===== config.mk =====
export PLATFORM = asap7
export DESIGN_NAME = scratchpad_bank_arbiter_flat
export DESIGN_NICKNAME = d
export VERILOG_FILES = /design/src/rtl/scratchpad_bank_arbiter_if.sv /design/src/rtl/scratchpad_bank_arbiter.sv /design/src/flat_wrapper.sv
export SDC_FILE = /design/constraint.sdc
export NUM_CORES = 1
export LEC_CHECK = 0
export BUFFER_PORTS_ARGS = -buffer_cell BUFx4_ASAP7_75t_R
export CORE_ASPECT_RATIO = 0.9
export CORE_MARGIN = 1.5
export CORE_UTILIZATION = 34
export CORNER = TC
export CTS_CLUSTER_DIAMETER = 30
export DETAILED_ROUTE_END_ITERATION = 16
export GPL_ROUTABILITY_DRIVEN = 0
export PLACE_DENSITY = 0.8
export SYNTH_ARGS = -nofsm -noshare
export SYNTH_HDL_FRONTEND = slang
export SYNTH_SLANG_ARGS = --single-unit
export TNS_END_PERCENT = 5

===== constraint.sdc =====
# times in ps, capacitances in fF
create_clock -name clk -period 558 [get_ports clk]
set_clock_uncertainty 10 [all_clocks]
set_input_delay 167.4 -clock clk [delete_from_list [all_inputs] [get_ports clk]]
set_output_delay 167.4 -clock clk [all_outputs]
set_load 2 [all_outputs]

===== src/rtl/scratchpad_bank_arbiter_if.sv =====
// Bus bundle between the scratchpad bank arbiter, its requesters and one SRAM bank.
// The slave modport is the arbiter's view; the master modport is the view of the
// environment (requesting engines plus the bank) that drives the arbiter.
interface scratchpad_bank_arbiter_if #(
    parameter int NREQ     = 4,
    parameter int ADDRBITS = 9
);
    // Requester side
    logic [NREQ*ADDRBITS-1:0] req_addr;
    logic [NREQ-1:0]          req_ren;
    logic [NREQ-1:0]          req_wen;
    logic [NREQ*32-1:0]       req_wdata;
    logic [NREQ-1:0]          req_gnt;
    logic [NREQ-1:0]          req_rvalid;
    logic [31:0]              req_rdata;
    logic [NREQ-1:0]          req_err;
    logic                     busy;

    // Bank side
    logic [ADDRBITS-1:0]      bank_addr;
    logic                     bank_ren;
    logic                     bank_wen;
    logic [31:0]              bank_wdata;
    logic [31:0]              bank_rdata;
    logic                     bank_rvalid;

    modport slave (
        input  req_addr, req_ren, req_wen, req_wdata, bank_rdata, bank_rvalid,
        output req_gnt, req_rvalid, req_rdata, req_err, busy,
               bank_addr, bank_ren, bank_wen, bank_wdata
    );

    modport master (
        output req_addr, req_ren, req_wen, req_wdata, bank_rdata, bank_rvalid,
        input  req_gnt, req_rvalid, req_rdata, req_err, busy,
               bank_addr, bank_ren, bank_wen, bank_wdata
    );
endinterface


===== src/rtl/scratchpad_bank_arbiter.sv =====
// Round-robin arbiter sharing one scratchpad SRAM bank between NREQ requesters.
// Writes retire on their grant cycle; a read holds the bank (RD_WAIT) until the bank
// returns bank_rvalid, whose data is passed straight through to the owning requester.
// Optional feature macro: SCRATCHPAD_ARB_TIMEOUT_EN -- bounds the read wait to
// TIMEOUT_CYCLES silent cycles and then answers the owner with an error and 0xDEADBEEF.
module scratchpad_bank_arbiter #(
    parameter int NREQ           = 4,
    parameter int ADDRBITS       = 9,
    parameter int TIMEOUT_CYCLES = 64
) (
    input  logic                           clk,
    input  logic                           rst,
    scratchpad_bank_arbiter_if.slave       bus
);
    localparam int PTR_W = (NREQ > 1) ? $clog2(NREQ) : 1;
    localparam logic [31:0] TIMEOUT_DATA = 32'hDEAD_BEEF;

    typedef enum logic {
        IDLE    = 1'b0,
        RD_WAIT = 1'b1
    } state_t;

    state_t            state_q, state_d;
    logic [PTR_W-1:0]  rr_ptr_q, rr_ptr_d;
    logic [PTR_W-1:0]  owner_q, owner_d;

    logic [NREQ-1:0]   cand;
    logic [PTR_W-1:0]  scan;
    logic [PTR_W-1:0]  winner;
    logic              found;

    logic [ADDRBITS-1:0] sel_addr;
    logic [31:0]         sel_wdata;
    logic                sel_ren;
    logic                sel_wen;
    logic [NREQ-1:0]     owner_oh;

    logic                timeout;

    // Round-robin search: first requesting index starting at rr_ptr, wrapping mod NREQ
    always_comb begin
        found  = 1'b0;
        winner = '0;
        scan   = '0;
        cand   = bus.req_ren | bus.req_wen;
        for (int k = 0; k < NREQ; k++) begin
            scan = PTR_W'((int'(rr_ptr_q) + k) % NREQ);
            if (!found && cand[scan]) begin
                found  = 1'b1;
                winner = scan;
            end
        end
    end

    // Route the winning requester's fields and decode the owner into a one-hot vector
    always_comb begin
        sel_addr  = '0;
        sel_wdata = '0;
        sel_ren   = 1'b0;
        sel_wen   = 1'b0;
        owner_oh  = '0;
        for (int i = 0; i < NREQ; i++) begin
            if (winner == PTR_W'(i)) begin
                sel_addr  = bus.req_addr[i*ADDRBITS +: ADDRBITS];
                sel_wdata = bus.req_wdata[i*32 +: 32];
                sel_ren   = bus.req_ren[i];
                sel_wen   = bus.req_wen[i];
            end
            owner_oh[i] = (owner_q == PTR_W'(i));
        end
    end

`ifdef SCRATCHPAD_ARB_TIMEOUT_EN
    localparam int TO_W = $clog2(TIMEOUT_CYCLES + 1);

    logic [TO_W-1:0] to_cnt_q;

    assign timeout = (state_q == RD_WAIT) && (to_cnt_q == TO_W'(TIMEOUT_CYCLES));

    // Count silent RD_WAIT cycles; restart from zero whenever a read is issued
    always_ff @(posedge clk) begin
        if (rst) begin
            to_cnt_q <= '0;
        end else if (state_q == IDLE && state_d == RD_WAIT) begin
            to_cnt_q <= '0;
        end else if (state_q == RD_WAIT && !bus.bank_rvalid && !timeout) begin
            to_cnt_q <= to_cnt_q + 1'b1;
        end
    end
`else
    // Without the timeout feature a read waits for the bank indefinitely.
    localparam int unused_timeout_cycles = TIMEOUT_CYCLES;

    assign timeout = 1'b0;
`endif

    // Control state: FSM state, round-robin pointer and read owner
    always_ff @(posedge clk) begin
        if (rst) begin
            state_q  <= IDLE;
            rr_ptr_q <= '0;
            owner_q  <= '0;
        end else begin
            state_q  <= state_d;
            rr_ptr_q <= rr_ptr_d;
            owner_q  <= owner_d;
        end
    end

    // Next state and all bus outputs; everything is forced low while rst is high
    always_comb begin
        state_d        = state_q;
        rr_ptr_d       = rr_ptr_q;
        owner_d        = owner_q;
        bus.req_gnt    = '0;
        bus.req_rvalid = '0;
        bus.req_rdata  = '0;
        bus.req_err    = '0;
        bus.busy       = 1'b0;
        bus.bank_addr  = '0;
        bus.bank_ren   = 1'b0;
        bus.bank_wen   = 1'b0;
        bus.bank_wdata = '0;

        case (state_q)
            IDLE: begin
                // bank_rvalid seen here is spurious and deliberately ignored
                if (found) begin
                    bus.req_gnt[winner] = 1'b1;
                    bus.bank_addr       = sel_addr;
                    bus.bank_wdata      = sel_wdata;
                    bus.bank_wen        = sel_wen;
                    // A simultaneous ren+wen is treated as a write
                    bus.bank_ren        = sel_ren & ~sel_wen;
                    rr_ptr_d = (int'(winner) == NREQ - 1) ? '0 : winner + 1'b1;
                    if (!sel_wen) begin
                        owner_d = winner;
                        state_d = RD_WAIT;
                    end
                end
            end

            RD_WAIT: begin
                bus.busy = 1'b1;
                if (bus.bank_rvalid) begin
                    // Real data wins over a timeout landing in the same cycle
                    bus.req_rvalid = owner_oh;
                    bus.req_rdata  = bus.bank_rdata;
                    state_d        = IDLE;
                end else if (timeout) begin
                    bus.req_rvalid = owner_oh;
                    bus.req_err    = owner_oh;
                    bus.req_rdata  = TIMEOUT_DATA;
                    state_d        = IDLE;
                end
            end

            default: begin
                state_d = IDLE;
            end
        endcase

        if (rst) begin
            bus.req_gnt    = '0;
            bus.req_rvalid = '0;
            bus.req_rdata  = '0;
            bus.req_err    = '0;
            bus.busy       = 1'b0;
            bus.bank_addr  = '0;
            bus.bank_ren   = 1'b0;
            bus.bank_wen   = 1'b0;
            bus.bank_wdata = '0;
        end
    end

endmodule


===== src/flat_wrapper.sv =====
// flat-port wrapper written by rule: the top's interface ports become plain ports
module scratchpad_bank_arbiter_flat 
#(
    parameter int NREQ           = 4,
    parameter int ADDRBITS       = 9,
    parameter int TIMEOUT_CYCLES = 64
)
  (clk, rst, bus_req_addr, bus_req_ren, bus_req_wen, bus_req_wdata, bus_bank_rdata, bus_bank_rvalid, bus_req_gnt, bus_req_rvalid, bus_req_rdata, bus_req_err, bus_busy, bus_bank_addr, bus_bank_ren, bus_bank_wen, bus_bank_wdata);
  scratchpad_bank_arbiter_if #(.NREQ(NREQ), .ADDRBITS(ADDRBITS)) bus_i ();
  input  logic clk;
  input  logic rst;
  input wire logic [$bits(bus_i.req_addr)-1:0] bus_req_addr;
  input wire logic [$bits(bus_i.req_ren)-1:0] bus_req_ren;
  input wire logic [$bits(bus_i.req_wen)-1:0] bus_req_wen;
  input wire logic [$bits(bus_i.req_wdata)-1:0] bus_req_wdata;
  input wire logic [$bits(bus_i.bank_rdata)-1:0] bus_bank_rdata;
  input wire logic [$bits(bus_i.bank_rvalid)-1:0] bus_bank_rvalid;
  output wire logic [$bits(bus_i.req_gnt)-1:0] bus_req_gnt;
  output wire logic [$bits(bus_i.req_rvalid)-1:0] bus_req_rvalid;
  output wire logic [$bits(bus_i.req_rdata)-1:0] bus_req_rdata;
  output wire logic [$bits(bus_i.req_err)-1:0] bus_req_err;
  output wire logic [$bits(bus_i.busy)-1:0] bus_busy;
  output wire logic [$bits(bus_i.bank_addr)-1:0] bus_bank_addr;
  output wire logic [$bits(bus_i.bank_ren)-1:0] bus_bank_ren;
  output wire logic [$bits(bus_i.bank_wen)-1:0] bus_bank_wen;
  output wire logic [$bits(bus_i.bank_wdata)-1:0] bus_bank_wdata;
  assign bus_i.req_addr = bus_req_addr;
  assign bus_i.req_ren = bus_req_ren;
  assign bus_i.req_wen = bus_req_wen;
  assign bus_i.req_wdata = bus_req_wdata;
  assign bus_i.bank_rdata = bus_bank_rdata;
  assign bus_i.bank_rvalid = bus_bank_rvalid;
  assign bus_req_gnt = bus_i.req_gnt;
  assign bus_req_rvalid = bus_i.req_rvalid;
  assign bus_req_rdata = bus_i.req_rdata;
  assign bus_req_err = bus_i.req_err;
  assign bus_busy = bus_i.busy;
  assign bus_bank_addr = bus_i.bank_addr;
  assign bus_bank_ren = bus_i.bank_ren;
  assign bus_bank_wen = bus_i.bank_wen;
  assign bus_bank_wdata = bus_i.bank_wdata;
  scratchpad_bank_arbiter #(.NREQ(NREQ), .ADDRBITS(ADDRBITS), .TIMEOUT_CYCLES(TIMEOUT_CYCLES)) u_core (.clk(clk), .rst(rst), .bus(bus_i));
endmodule

### Word level (Yosys, flattened, before mapping)

Cells that the tools add are included.

* order comparisons: 6
* reduce and logical (&&, ||, !) cells: 11
* bitwise gates (word level): 4
* equality and inequality tests: 7
* $add $sub $neg: 4
* muxes and demuxes: 62

Operator list (number)
* two-way mux 32 bit: 10
* two-way mux 9 bit: 7
* two-way mux 1 bit: 28
* two-way mux 4 bit: 6
* < comparator 2 x 3 -> 1 bit (second input constant): 5
* two-way mux 2 bit: 5
* binary-select mux 1 bit (select 2 bit): 4
* equality test 2 bit (second input constant): 4
* equality test 2 x 1 -> 1 bit (second input constant): 3
* adder 2 x 1 -> 2 bit (second input constant): 2
* adder 2 bit (second input constant): 2
* logical AND 1 bit: 4
* zero test 2 bit: 2
* bitwise OR 4 bit: 1
* zero test 1 bit: 3
* AND reduction 3 bit: 1
* demux 1 bit (select 2 bit): 1
* >= comparator 2 x 1 -> 1 bit (second input constant): 1
* NOT 1 bit: 2
* case mux 1 bit (2 select lines): 1
* AND reduction 2 bit: 1
* AND 1 bit: 1

* input bits: 207
* logic and storage cells: 97
* register bits after elaboration: 5

### Depth between registers and ports, before layout

Gate-level depths: netlist of run 1.

* word-level depth: 23
* depth in mapped cells: 10
* mapped depth without buffers: 7

### Worst setup path after synthesis of run 1

Ideal clock, no wire load.

* kind: in2out
* from: input port bus_req_wen[1]
* to: output port bus_bank_wdata[31]
* data required time: 380.6 ps
* arrival time: 415.7 ps
* path buffers: 2
* cell stages on the path: 9
* path slack: -35.1 ps
* cells stage by stage: OR2x2 OR3x1 AO32x2 AND3x1 BUFx6f NAND2x2 BUFx6f OA22x2 OA211x2

* word-level cells in the longest chain between the ends: 21
* elaborated cells between the ends (all ways): 34

Ends and longest elaborated chain
* from (decl): RTL line flat_wrapper.sv:14 `input wire logic [$bits(bus_i.req_wen)-1:0] bus_req_wen;`
* bitwise OR 4 bit *: RTL line scratchpad_bank_arbiter.sv:45 `cand = bus.req_ren | bus.req_wen;`
* binary-select mux 1 bit (select 2 bit): RTL line scratchpad_bank_arbiter.sv:48 `if (!found && cand[scan]) begin`
* two-way mux 1 bit (implied by the code): RTL line scratchpad_bank_arbiter.sv:48
* two-way mux 1 bit: RTL line scratchpad_bank_arbiter.sv:48
* zero test 1 bit: RTL line scratchpad_bank_arbiter.sv:48
* logical AND 1 bit: RTL line scratchpad_bank_arbiter.sv:48
* two-way mux 1 bit: RTL line scratchpad_bank_arbiter.sv:48
* zero test 1 bit: RTL line scratchpad_bank_arbiter.sv:48
* [... 2 more ...]
* zero test 1 bit: RTL line scratchpad_bank_arbiter.sv:48
* logical AND 1 bit: RTL line scratchpad_bank_arbiter.sv:48
* two-way mux 2 bit: RTL line scratchpad_bank_arbiter.sv:48
* zero test 2 bit: RTL line scratchpad_bank_arbiter.sv:63 `if (winner == PTR_W'(i)) begin`
* two-way mux 32 bit (4 in series): RTL line scratchpad_bank_arbiter.sv:63
* two-way mux 32 bit *: RTL line scratchpad_bank_arbiter.sv:128 `if (found) begin`
* two-way mux 32 bit *: RTL line scratchpad_bank_arbiter.sv:125 `case (state_q)`
* two-way mux 32 bit *: RTL line scratchpad_bank_arbiter.sv:163 `if (rst) begin`
* to (decl): RTL line flat_wrapper.sv:26 `output wire logic [$bits(bus_i.bank_wdata)-1:0] bus_bank_wdata;`

Every way passes the cells marked *; elsewhere a longest branch is shown, timed or not. The select of a mux whose other input is x is not followed.

### Worst setup path after layout of run 1

* from: input port bus_req_wen[1]
* to: output port bus_bank_wdata[9]

The elaborated chain is that of the path after synthesis.

==> results.json, run 1 <==
{
  "rr_startpoint": "u_core.rr_ptr_q[0]",
  "fillCellCount": 510,
  "synthesized_area_fraction_occupied_by_and_or_nand_nor_cells_pct": 31.53,
  "cts_tree": "built",
  "worst_hold_path.num_cells": 1,
  "worst-setup-path-type": "input pin to output port",
  "multi_input_gate_area_in_the_final_layout_um2": 27.96,
  "slew_viol_final": 0,
  "synthMostInstantiatedCell": "AND2x2_ASAP7_75t_R",
  "reg2reg_setup_slack_ps": 198,
  "worstSetupEndpointType": "output port",
  "die-area_um2": 168.0,
  "vdd_ir_drop_max_mv": 3.037,
  "worst_slew_pin_slew_ps": 77.46,
  "synthAdderAreaFrac_pct": 0,
  "crit_required_ps": 381,
  "fin_crit_ps": 629.2,
  "die_h_um": 12.45,
  "pre_cts_slack_ps": -85.25,
  "synthTopCellsByArea": "OA22x2_ASAP7_75t_R (18%), OA211x2_ASAP7_75t_R (15%), AND2x2_ASAP7_75t_R (12%)",
  "cts_made_buffers": 3,
  "worst-endpoint-arrival_ps": 452,
  "leakage_power_figure_nw": 81.80,
  "clockRootBuffer": "BUFx2_ASAP7_75t_R",
  "setup.worst_path.start_class": "input pin",
  "min-delay-path-class": "flop to flop",
  "report.final.hold_viol_count": 0,
  "start_util_pct": 35.05,
  "timing.max_slew.rel_slack_pct": 75.79,
  "post-dp-hpwl_um": 1443,
  "post_synthesis_cell_area_um2": 33.71,
  "worstReg2RegEnd": "u_core.owner_q[1]",
  "synth.yosys.warnings": 1,
  "ios": 295,
  "total_power_divided_by_cell_area_mw_per_mm2": 7779,
  "post-route-drc-count": 0,
  "nNetsFinal": 823,
  "timing.reg2reg.worst_path_depth": 8,
  "synth_cell_type_count": 32,
  "synth-main-ff-cell": "DFFHQNx1_ASAP7_75t_R",
  "routedWlPerCell_um": 2.488,
  "synth_compound_area_share_pct": 50.69,
  "maxCapViolCount": 0,
  "drt_first_iter_violations": 132,
  "grt_max_degree": 40,
  "drt_wl_total_um": 1699,
  "drt_pre_antenna_iters": 4,
  "synth_top_area_share_pct": 17.73,
  "clock_tree.htree_level_count": 1,
  "clk_pin_slew_worst_paths_ps": 12,
  "row_count": 34,
  "drt-vias-per-instance": 6.864,
  "synthesis.area_per_instance_um2": 0.1063,
  "chipWidth_um": 13.50,
  "post_route_cells_drive_above_1_share_pct": 79.51,
  "grt_first_pass_wirelength_um": 2421,
  "via_count": 4688,
  "number_of_global_route_vias_before_repair": 4463,
  "finalInstanceArea_um2": 68.83,
  "synth_xor_xnor_area_share_pct": 0,
  "timing.critical_path.fanout_max": 32,
  "globalRoute.totalOverflow": 0,
  "status": "finished, violations left",
  "setup_violations": 47,
  "insertion_delay_ps": 35,
  "netlist.top_cell.by_area": "OA22x2_ASAP7_75t_R",
  "antenna-diode-count": 0,
  "ys_seq_area_share_pct": 4.325,
  "achievable_frequency_ghz": 1.589,
  "sequential_cell_area_um2": 1.458,
  "violations": "setup timing",
  "post-route-period-util_pct": 112.8,
  "synth_seq_cells": 5,
  "worst_hold_launch": "u_core.rr_ptr_q[1]",
  "syn2layout_area_growth_pct": 104.2,
  "worst_case_setup_margin_in_the_final_layout_ps": -71.20,
  "ant_nets": 0,
  "synth_comb_area_leader": "compound AO/OA/AOI/OAI gates",
  "synth-async-reset-ratio_pct": 0,
  "gr-usage-all-layers_pct": 11.27,
  "coreArea_um2": 96.17,
  "final_core_utilization_pct": 71.57,
  "detailed_place.area_um2": 65.06,
  "whs_endpoint": "u_core.rr_ptr_q[1]",
  "port-buffer-count": 290,
  "grt_setup_unrepaired": "true",
  "synth.top_cells.by_count": "AND2x2_ASAP7_75t_R (46), OA211x2_ASAP7_75t_R (44), AND3x1_ASAP7_75t_R (43), AO21x1_ASAP7_75t_R (42), OA22x2_ASAP7_75t_R (41)",
  "clock_tree.buffer_depth": 2,
  "clock_sink_count": 5,
  "synthCells": 317
}
## sequential cells by signal, summed over array words and instances (netlist names)
register	flops
u_core.owner_q	2
u_core.rr_ptr_q	2
u_core.state_q	1
## metrics by stage
| stage | TNS (ps) | hold WS, ps | instances | total power, mW |
|---|---|---|---|---|
| 4_1_cts | -2863 | 64.33 | 677 | 0.5140 |
| 5_1_grt | -3290 | 66.98 | 683 | 0.5558 |
| 2_1_floorplan | -1287 | 56.98 | 320 | 0.3334 |
| 3_5_place_dp | -3687 | 64.30 | 673 | 0.4757 |
| 3_3_place_gp | -3606 | 62.79 | 673 | 0.4724 |
| 6_report | -2973 | 64.76 | 683 | 0.5355 |
## layer usage
metal | up-vias | wire length (um) | track usage [%]
M1 | 1782 | - | -
M6 | 0 | 0 | 0
M2 | 2303 | 534 | 22.14
M4 | 172 | 248 | 6.541
M5 | 0 | 190 | 5.852
M3 | 431 | 724 | 20.97
M7 | - | 0 | 0
## final cells by class
| type | count | area share (%) |
|---|---|---|
| multi-input combinational | 259 | 40.63 |
| timing repair buffer | 331 | 52.91 |
| tap | 68 | 2.881 |
| inverter | 12 | 0.7837 |
| sequential | 5 | 2.118 |
| tie | 4 | 0.2542 |
| clock buffer | 4 | 0.4236 |
## timing repair
item / CTS / global route
setup endpoints to repair: 47 / 47
hold buffers: 0 / 0
pin swaps: 0 / 8
gates resized for setup: 69 / 47
setup buffers: 0 / 3
gates cloned: 0 / 3
## critical path, cell delays in order
cell	delay [ps]
BUFx6f_ASAP7_75t_R	13
OR2x2_ASAP7_75t_R	25
OR3x1_ASAP7_75t_R	30
AO32x2_ASAP7_75t_R	40
AND3x2_ASAP7_75t_R	28
BUFx10_ASAP7_75t_R	32
AND2x2_ASAP7_75t_R	26
AO21x1_ASAP7_75t_R	23
OA211x2_ASAP7_75t_R	31
BUFx4_ASAP7_75t_R	28
## where the power goes
group	total, mW	internal [mW]	switching (mW)
clock network	0.0114	0.00716	0.00427
logic	0.498	0.300	0.198
registers	0.0260	0.0188	0.00714
## kinds of logic (layout without fill, tap and decap cells)
group | count (synthesis) | count (layout)
AOI/OAI and AO/OA | 143 | 143
buffers and inverters | 52 | 347
DFF | 5 | 5
other | 1 | 4
and+or+nand+nor | 116 | 116
## worst max-delay path by stage
stage | start | endpoint | slack, ps
after floorplan | bus_req_wen[1] | bus_bank_wdata[31] | -32
after global routing | bus_req_wen[3] | bus_bank_wdata[0] | -77
after detailed placement | bus_req_wen[1] | bus_bank_addr[8] | -85
final | bus_req_wen[1] | bus_bank_wdata[9] | -71
after CTS | bus_req_ren[2] | bus_bank_wdata[23] | -72
after global placement | bus_req_ren[1] | bus_bank_wdata[9] | -83
## layout by cell type (no fill, tap or decap)
master                Yosys  layout
BUFx10_ASAP7_75t_R        0       1
AOI21x1_ASAP7_75t_R       2       2
NOR2x1_ASAP7_75t_R        6       2
OA22x2_ASAP7_75t_R       41      41
AOI211x1_ASAP7_75t_R      1       1
OA211x2_ASAP7_75t_R      44      44
OA21x2_ASAP7_75t_R        4       4
NOR3x1_ASAP7_75t_R        1       1
OR3x1_ASAP7_75t_R         5       5
NAND2x2_ASAP7_75t_R       2       2
INVx2_ASAP7_75t_R         1       1
BUFx2_ASAP7_75t_R        25       4
AO222x2_ASAP7_75t_R       1       1
BUFx4_ASAP7_75t_R         0     244
AO31x2_ASAP7_75t_R        2       2
OR4x1_ASAP7_75t_R         1       1
NOR2x2_ASAP7_75t_R        1       5
AND3x2_ASAP7_75t_R        0       1
BUFx3_ASAP7_75t_R         1      25
BUFx12f_ASAP7_75t_R       0       3
AOI22x1_ASAP7_75t_R       1       1
NAND2x1_ASAP7_75t_R       5       5
TIELOx1_ASAP7_75t_R       1       4
BUFx6f_ASAP7_75t_R       14      54
AND4x1_ASAP7_75t_R        1       1
OAI21x1_ASAP7_75t_R       2       2
OA31x2_ASAP7_75t_R        1       1
AO32x2_ASAP7_75t_R        1       1
AND3x1_ASAP7_75t_R       43      42
AND2x2_ASAP7_75t_R       46      46
DFFHQNx1_ASAP7_75t_R      5       5
NAND3x2_ASAP7_75t_R       1       1
OR2x2_ASAP7_75t_R         4       4
BUFx4f_ASAP7_75t_R        0       4
INVx1_ASAP7_75t_R        11      11
AO32x1_ASAP7_75t_R        1       1
AO21x1_ASAP7_75t_R       42      42
Power figures use the tool's default switching activity.
==> run 2, diff against run 1 <==
--- a/config.mk
+++ b/config.mk
@@ -8,12 +8,12 @@
 export BUFFER_PORTS_ARGS = -buffer_cell BUFx4_ASAP7_75t_R
 export CORE_ASPECT_RATIO = 0.9
 export CORE_MARGIN = 1.5
-export CORE_UTILIZATION = 34
+export CORE_UTILIZATION = 37
 export CORNER = TC
 export CTS_CLUSTER_DIAMETER = 30
 export DETAILED_ROUTE_END_ITERATION = 16
 export GPL_ROUTABILITY_DRIVEN = 0
-export PLACE_DENSITY = 0.8
+export PLACE_DENSITY = 0.83
 export SYNTH_ARGS = -nofsm -noshare
 export SYNTH_HDL_FRONTEND = slang
 export SYNTH_SLANG_ARGS = --single-unit
==> constraint.sdc (replaced) <==
# times in ps, capacitances in fF
create_clock -name clk -period 680 [get_ports clk]
set_clock_uncertainty 10 [all_clocks]
set_input_delay 204 -clock clk [delete_from_list [all_inputs] [get_ports clk]]
set_output_delay 204 -clock clk [all_outputs]
set_load 2 [all_outputs]
==> run 2 against run 1 <==
Against the previous run:
- the flow still finishes with violations (setup timing)
- sequential power is 18% lower
- sequential share of layout area hardly changed
- clock-buffer cell count stayed put
- wire length stayed put
- first-iteration DRC count is 26% lower
- critical path depth is 1 higher
- combinational power is 21% lower
- largest power group unchanged
==> results.json, run 2 (same netlist as run 1, synthesis figures left out) <==
{
  "status": "finished, violations left",
  "violations": "setup timing",
  "leading_cell_type_in_the_layout_fill_and_taps_excluded": "BUFx4_ASAP7_75t_R",
  "slew_viol_final": 0,
  "drt_wl_total_um": 1699,
  "crit_required_ps": 466,
  "post-route-drc-count": 0,
  "final_cell_mix": "BUFx4_ASAP7_75t_R (262), AND2x2_ASAP7_75t_R (46), OA211x2_ASAP7_75t_R (44), AND3x1_ASAP7_75t_R (42), AO21x1_ASAP7_75t_R (42)",
  "maxCapViolCount": 0,
  "total_power_divided_by_cell_area_mw_per_mm2": 6305,
  "chipWidth_um": 13.06,
  "worst-setup-path-type": "input pin to output port",
  "nNetsFinal": 820,
  "clockRootBuffer": "BUFx2_ASAP7_75t_R",
  "antenna-diode-count": 0,
  "clk_pin_slew_worst_paths_ps": 13,
  "setup_violations": 43,
  "row_count": 33,
  "globalRoute.totalOverflow": 0,
  "timing.critical_path.fanout_max": 18,
  "achievable_frequency_ghz": 1.422,
  "vdd_ir_drop_max_mv": 2.059,
  "worst-endpoint-arrival_ps": 489,
  "worst_case_setup_margin_in_the_final_layout_ps": -23.13,
  "report.final.hold_viol_count": 0,
  "leakage_power_figure_nw": 78.62,
  "clock_tree.htree_level_count": 1,
  "min-delay-path-class": "flop to flop",
  "clock_tree.buffer_depth": 2,
  "insertion_delay_ps": 36,
  "route.layer.m2.wl_um": 498,
  "number_of_global_route_vias_before_repair": 4469,
  "cts_made_buffers": 3,
  "number_of_hold_buffers_added_after_cts": 0,
  "cts_tree": "built",
  "die_h_um": 12.06,
  "crit_path_max_incr_delay_ps": 43,
  "critical-path-slowest-cell": "AO32x2_ASAP7_75t_R",
  "crit_chain": "BUFx12f > OR2x2 > OR3x1 > AO32x2 > BUFx6f > NAND3x2 > NAND2x2 > BUFx6f > OA22x2 > OA211x2 > BUFx6f",
  "fillCellCount": 499,
  "timing.max_slew.rel_slack_pct": 75.29,
  "worstReg2RegEnd": "u_core.owner_q[1]",
  "sequential_cell_area_um2": 1.458,
  "start_util_pct": 37.67,
  "multi_input_gate_area_in_the_final_layout_um2": 28.08,
  "finalInstanceArea_um2": 67.64,
  "worstSetupStartpoint": "bus_req_ren[1]",
  "grt_setup_unrepaired": "true",
  "gr-usage-all-layers_pct": 12.27,
  "post-route-period-util_pct": 103.4,
  "route.m3.wl_um": 726,
  "setup.worst_path.start_class": "input pin",
  "crit_path_end": "bus_bank_addr[4]",
  "reg_top3": "u_core.owner_q x2, u_core.rr_ptr_q x2, u_core.state_q x1",
  "drt_pre_antenna_iters": 4,
  "clock_sink_count": 5,
  "detailed_place.area_um2": 64.79,
  "fin_crit_ps": 703.1,
  "post_route_cells_drive_above_1_share_pct": 79.25,
  "routedWlPerCell_um": 2.506,
  "pre_cts_slack_ps": -40.66,
  "cp_common_cell": "BUFx6f_ASAP7_75t_R",
  "worstSetupEndpointType": "output port",
  "worst_hold_launch": "u_core.rr_ptr_q[1]",
  "rr_startpoint": "u_core.rr_ptr_q[0]",
  "grt_first_pass_wirelength_um": 2474,
  "coreArea_um2": 89.49,
  "worst_slew_pin_slew_ps": 79.07,
  "via_count": 4753,
  "grt_max_degree": 39,
  "syn2layout_area_growth_pct": 100.6,
  "ios": 295,
  "port-buffer-count": 290,
  "timing.reg2reg.worst_path_depth": 9,
  "drt-vias-per-instance": 7.010,
  "ant_nets": 0,
  "drt_first_iter_violations": 98,
  "die-area_um2": 157.5,
  "reg2reg_setup_slack_ps": 325,
  "route.m4.wl_um": 276,
  "post-dp-hpwl_um": 1449
}
## run 2: changes by cell type in the layout (fill, tap and decap cells not counted), moves of 2 or more
| cell | before | now |
|---|---|---|
| BUFx3_ASAP7_75t_R | 25 | 23 |
| BUFx4_ASAP7_75t_R | 244 | 262 |
| NOR2x1_ASAP7_75t_R | 2 | 4 |
| BUFx6f_ASAP7_75t_R | 54 | 35 |
| NOR2x2_ASAP7_75t_R | 5 | 3 |
## run 2: where the power goes
group          total, mW  leakage, nW  switching (mW)  internal [mW]
clock            0.00978        0.273         0.00389        0.00589
combinational      0.395         77.2           0.159          0.236
sequential        0.0213         1.13         0.00589         0.0154
total              0.426         78.6           0.169          0.257
## run 2: per-stage QoR
stage               hold WS (ps)  total power [mW]  TNS, ps  util, %  std cells
finish                     62.42            0.4264   -840.8    75.58        678
global route               63.90            0.4417    -1110    75.58        678
CTS                        63.18            0.4228   -733.3    75.24        678
detailed placement         62.82            0.3892    -1636    72.40        668
global placement           62.28            0.3856    -1485    72.40        668
floorplan                  56.98            0.2735        0        -        320
## run 2: worst max-delay path: cells and delay by family
| kind | cells | cell delay [ps] |
|---|---|---|
| AO/OA/AOI/OAI | 3 | 109 |
| buffers and inverters | 4 | 81 |
| AND/OR/NAND/NOR | 4 | 89 |
## run 2: what timing repair did
| item | 4_1_cts | 5_1_grt |
|---|---|---|
| cloned | 1 | 0 |
| endpoints found under the setup margin | 46 | 45 |
| gates resized for setup | 63 | 7 |
| setup buffers | 5 | 0 |
| pin swaps | 6 | 5 |
| endpoints found under the hold margin | 0 | 0 |
## run 2: area by class of cell
type / instances / share of cell area (%)
tie: 4 / 0.2587
tap: 66 / 2.845
multi-input combinational: 259 / 41.52
timing repair buffer: 328 / 51.99
sequential: 5 / 2.156
clock buffer: 4 / 0.4311
inverter: 12 / 0.7976
## run 2: per-layer routing
layer / vias to the layer above / global-route usage (%) / share of wire, %
M1: 1776 / - / -
M2: 2332 / 23.34 / 29
M3: 467 / 22.53 / 43
M4: 178 / 7.281 / 16
M5: 0 / 7.336 / 12
M6: 0 / 0 / 0
M7: - / 0 / 0
## run 2: how the worst min path moves through the flow
stage / slack, ps / endpoint / depth (start not counted)
2_1_floorplan: 57 / u_core.rr_ptr_q[1] / 1
3_3_place_gp: 62 / u_core.rr_ptr_q[1] / 1
3_5_place_dp: 63 / u_core.rr_ptr_q[1] / 1
4_1_cts: 63 / u_core.rr_ptr_q[1] / 1
5_1_grt: 64 / u_core.rr_ptr_q[1] / 1
6_report: 62 / u_core.rr_ptr_q[1] / 1
==> run 3, diff against run 2 <==
--- a/config.mk
+++ b/config.mk
@@ -14,6 +14,7 @@
 export DETAILED_ROUTE_END_ITERATION = 16
 export GPL_ROUTABILITY_DRIVEN = 0
 export PLACE_DENSITY = 0.83
+export REMOVE_ABC_BUFFERS = 1
 export SYNTH_ARGS = -nofsm -noshare
 export SYNTH_HDL_FRONTEND = slang
 export SYNTH_SLANG_ARGS = --single-unit
==> run 3 against run 2 <==
Against the previous run:
- the flow still finishes with violations (setup timing)
- maximum frequency shrank 0.13%
- largest power group unchanged
- sequential power is essentially flat
- first-iteration DRC count shrank 50%
- final area grew 1.1%
- clock power shrank 2%
- via count shrank 1.7%
- utilization grew 0.83 points
- largest cell class unchanged
- global-route usage grew 0.095 points
- setup slack lost 0.93 ps
- die area is the same
==> results.json, run 3 (same netlist as run 1, synthesis figures left out) <==
{
  "clock_sink_count": 5,
  "routedWlPerCell_um": 2.570,
  "start_util_pct": 37.67,
  "critical-path-slowest-cell": "AO32x2_ASAP7_75t_R",
  "grt_max_degree": 35,
  "drt_first_iter_violations": 49,
  "clk_pin_slew_worst_paths_ps": 12,
  "clock_tree.htree_level_count": 1,
  "crit_path_max_incr_delay_ps": 43,
  "setup.worst_path.start_class": "input pin",
  "worst-setup-path-type": "input pin to output port",
  "dpl.cell_count": 668,
  "switching_share_pct": 39.34,
  "number_of_hold_buffers_added_after_cts": 0,
  "route.layer.m2.wl_um": 531,
  "insertion_delay_ps": 36,
  "total_power_divided_by_cell_area_mw_per_mm2": 6388,
  "timing.critical_path.fanout_max": 12,
  "total_power_uw": 436.8,
  "cts_tree": "built",
  "slew_viol_final": 0,
  "final_core_utilization_pct": 76.41,
  "row_count": 33,
  "cpLargestDelayFamily": "compound AO/OA/AOI/OAI gates",
  "clockRootBuffer": "BUFx2_ASAP7_75t_R",
  "critical_path_buf_inv_count": 4,
  "post-dp-hpwl_um": 1475,
  "worst_hold_slack_ps": 64.53,
  "min-delay-path-class": "flop to flop",
  "worst_slew_pin_slew_ps": 77.84,
  "crit_chain": "BUFx12f > OR2x2 > OR3x1 > AO32x2 > BUFx6f > NAND3x2 > NAND2x2 > BUFx6f > OA22x2 > OA211x2 > BUFx6f",
  "violations": "setup timing",
  "ant_nets": 0,
  "globalRoute.totalOverflow": 0,
  "report.final.hold_viol_count": 0,
  "worst-endpoint-arrival_ps": 490,
  "nNetsFinal": 819,
  "setup_violations": 42,
  "clock_tree.buffer_depth": 2,
  "logic_gate_share_of_total_power_pct": 92.9,
  "leading_cell_type_in_the_layout_fill_and_taps_excluded": "BUFx4_ASAP7_75t_R",
  "fin_tns_setup_ps": -844.8,
  "clkPwrFrac_pct": 2.2,
  "drt_pre_antenna_iters": 3,
  "die-area_um2": 157.5,
  "die_h_um": 12.06,
  "instances_no_fill": 677,
  "vdd_ir_drop_max_mv": 2.398,
  "power.switching_uw": 171.8,
  "coreArea_um2": 89.49,
  "port-buffer-count": 290,
  "fillCellCount": 457,
  "post-route-drc-count": 0,
  "reg_top3": "u_core.owner_q x2, u_core.rr_ptr_q x2, u_core.state_q x1",
  "timing.max_slew.rel_slack_pct": 75.68,
  "fin_crit_ps": 704.1,
  "route.m4.wl_um": 360,
  "status": "finished, violations left",
  "final_cell_mix": "BUFx4_ASAP7_75t_R (245), BUFx6f_ASAP7_75t_R (52), AND2x2_ASAP7_75t_R (46), OA211x2_ASAP7_75t_R (44)",
  "post-route-period-util_pct": 103.5,
  "internal_power_uw": 264.9,
  "leakage_power_figure_nw": 81.04,
  "syn2layout_area_growth_pct": 102.9,
  "number_of_global_route_vias_before_repair": 4501,
  "maxCapViolCount": 0,
  "gr-usage-all-layers_pct": 12.36,
  "achievable_frequency_ghz": 1.420,
  "route.m3.wl_um": 710,
  "power.share.sequential_pct": 4.9,
  "worstSetupEndpointType": "output port",
  "drt-vias-per-instance": 6.904,
  "ios": 295,
  "crit_required_ps": 466,
  "cts_made_buffers": 3,
  "antenna-diode-count": 0,
  "grt_setup_unrepaired": "true",
  "worst_case_setup_margin_in_the_final_layout_ps": -24.05,
  "grt_first_pass_wirelength_um": 2450,
  "chipWidth_um": 13.06,
  "post_route_cells_drive_above_1_share_pct": 79.54,
  "via_count": 4674,
  "cp_common_cell": "BUFx6f_ASAP7_75t_R",
  "drt_wl_total_um": 1740
}
-- run 3: cell count changes in the layout (fill, tap and decap cells not counted), sizes merged --
cell | previous run | this run
BUF | 332 | 331
-- run 3: worst paths after layout --
| kind | start | end | slack, ps | cells past startpoint |
|---|---|---|---|---|
| worst max-delay path | bus_req_wen[1] | bus_bank_wdata[15] | -24 | 11 |
| worst min-delay path | u_core.rr_ptr_q[1] | u_core.rr_ptr_q[1] | 65 | 1 |
| worst max register to register | u_core.rr_ptr_q[0] | u_core.state_q | 339 | 8 |
| worst min register to register | u_core.rr_ptr_q[1] | u_core.rr_ptr_q[1] | 65 | 1 |
-- run 3: layout make-up --
class / count / area [um^2] / area share [%]
clock buffer: 4 / 0.2916 / 0.4264
inverter: 12 / 0.5395 / 0.7889
multi-input combinational: 259 / 28.05 / 41.02
sequential: 5 / 1.458 / 2.132
tap: 66 / 1.925 / 2.814
tie: 4 / 0.1750 / 0.2559
timing repair buffer: 327 / 35.94 / 52.56
-- run 3: per-layer routing --
metal,part of all wire (%),track usage (%),vias to the layer above
M6,0,0,0
M5,7.9,5.726,0
M7,0,0,-
M2,31,23.03,2332
M4,21,10.19,110
M1,-,-,1773
M3,41,22.27,459
-- run 3: power by group through the flow --
stage / sequential, mW / clock, mW / combinational [mW]
finish: 0.0215 / 0.00959 / 0.406
global route: 0.0216 / 0.0103 / 0.421
CTS: 0.0214 / 0.00970 / 0.395
detailed placement: 0.0217 / 0 / 0.366
global placement: 0.0216 / 0 / 0.364
floorplan: 0.0209 / 0 / 0.216
-- run 3: through the flow --
| stage | cell area, um^2 | worst slack (ps) |
|---|---|---|
| 2_1_floorplan | 29.89 | -137.8 |
| 3_3_place_gp | 64.91 | -36.92 |
| 3_5_place_dp | 64.91 | -40.26 |
| 4_1_cts | 67.42 | -29.06 |
| 5_1_grt | 68.38 | -33.55 |
| 6_report | 68.38 | -24.05 |
-- run 3: timing repair --
action / CTS / global route
gates cloned: 2 / 0
endpoints found under the setup margin: 45 / 45
gates resized for setup: 76 / 27
pin swaps: 4 / 5
setup buffers: 2 / 1
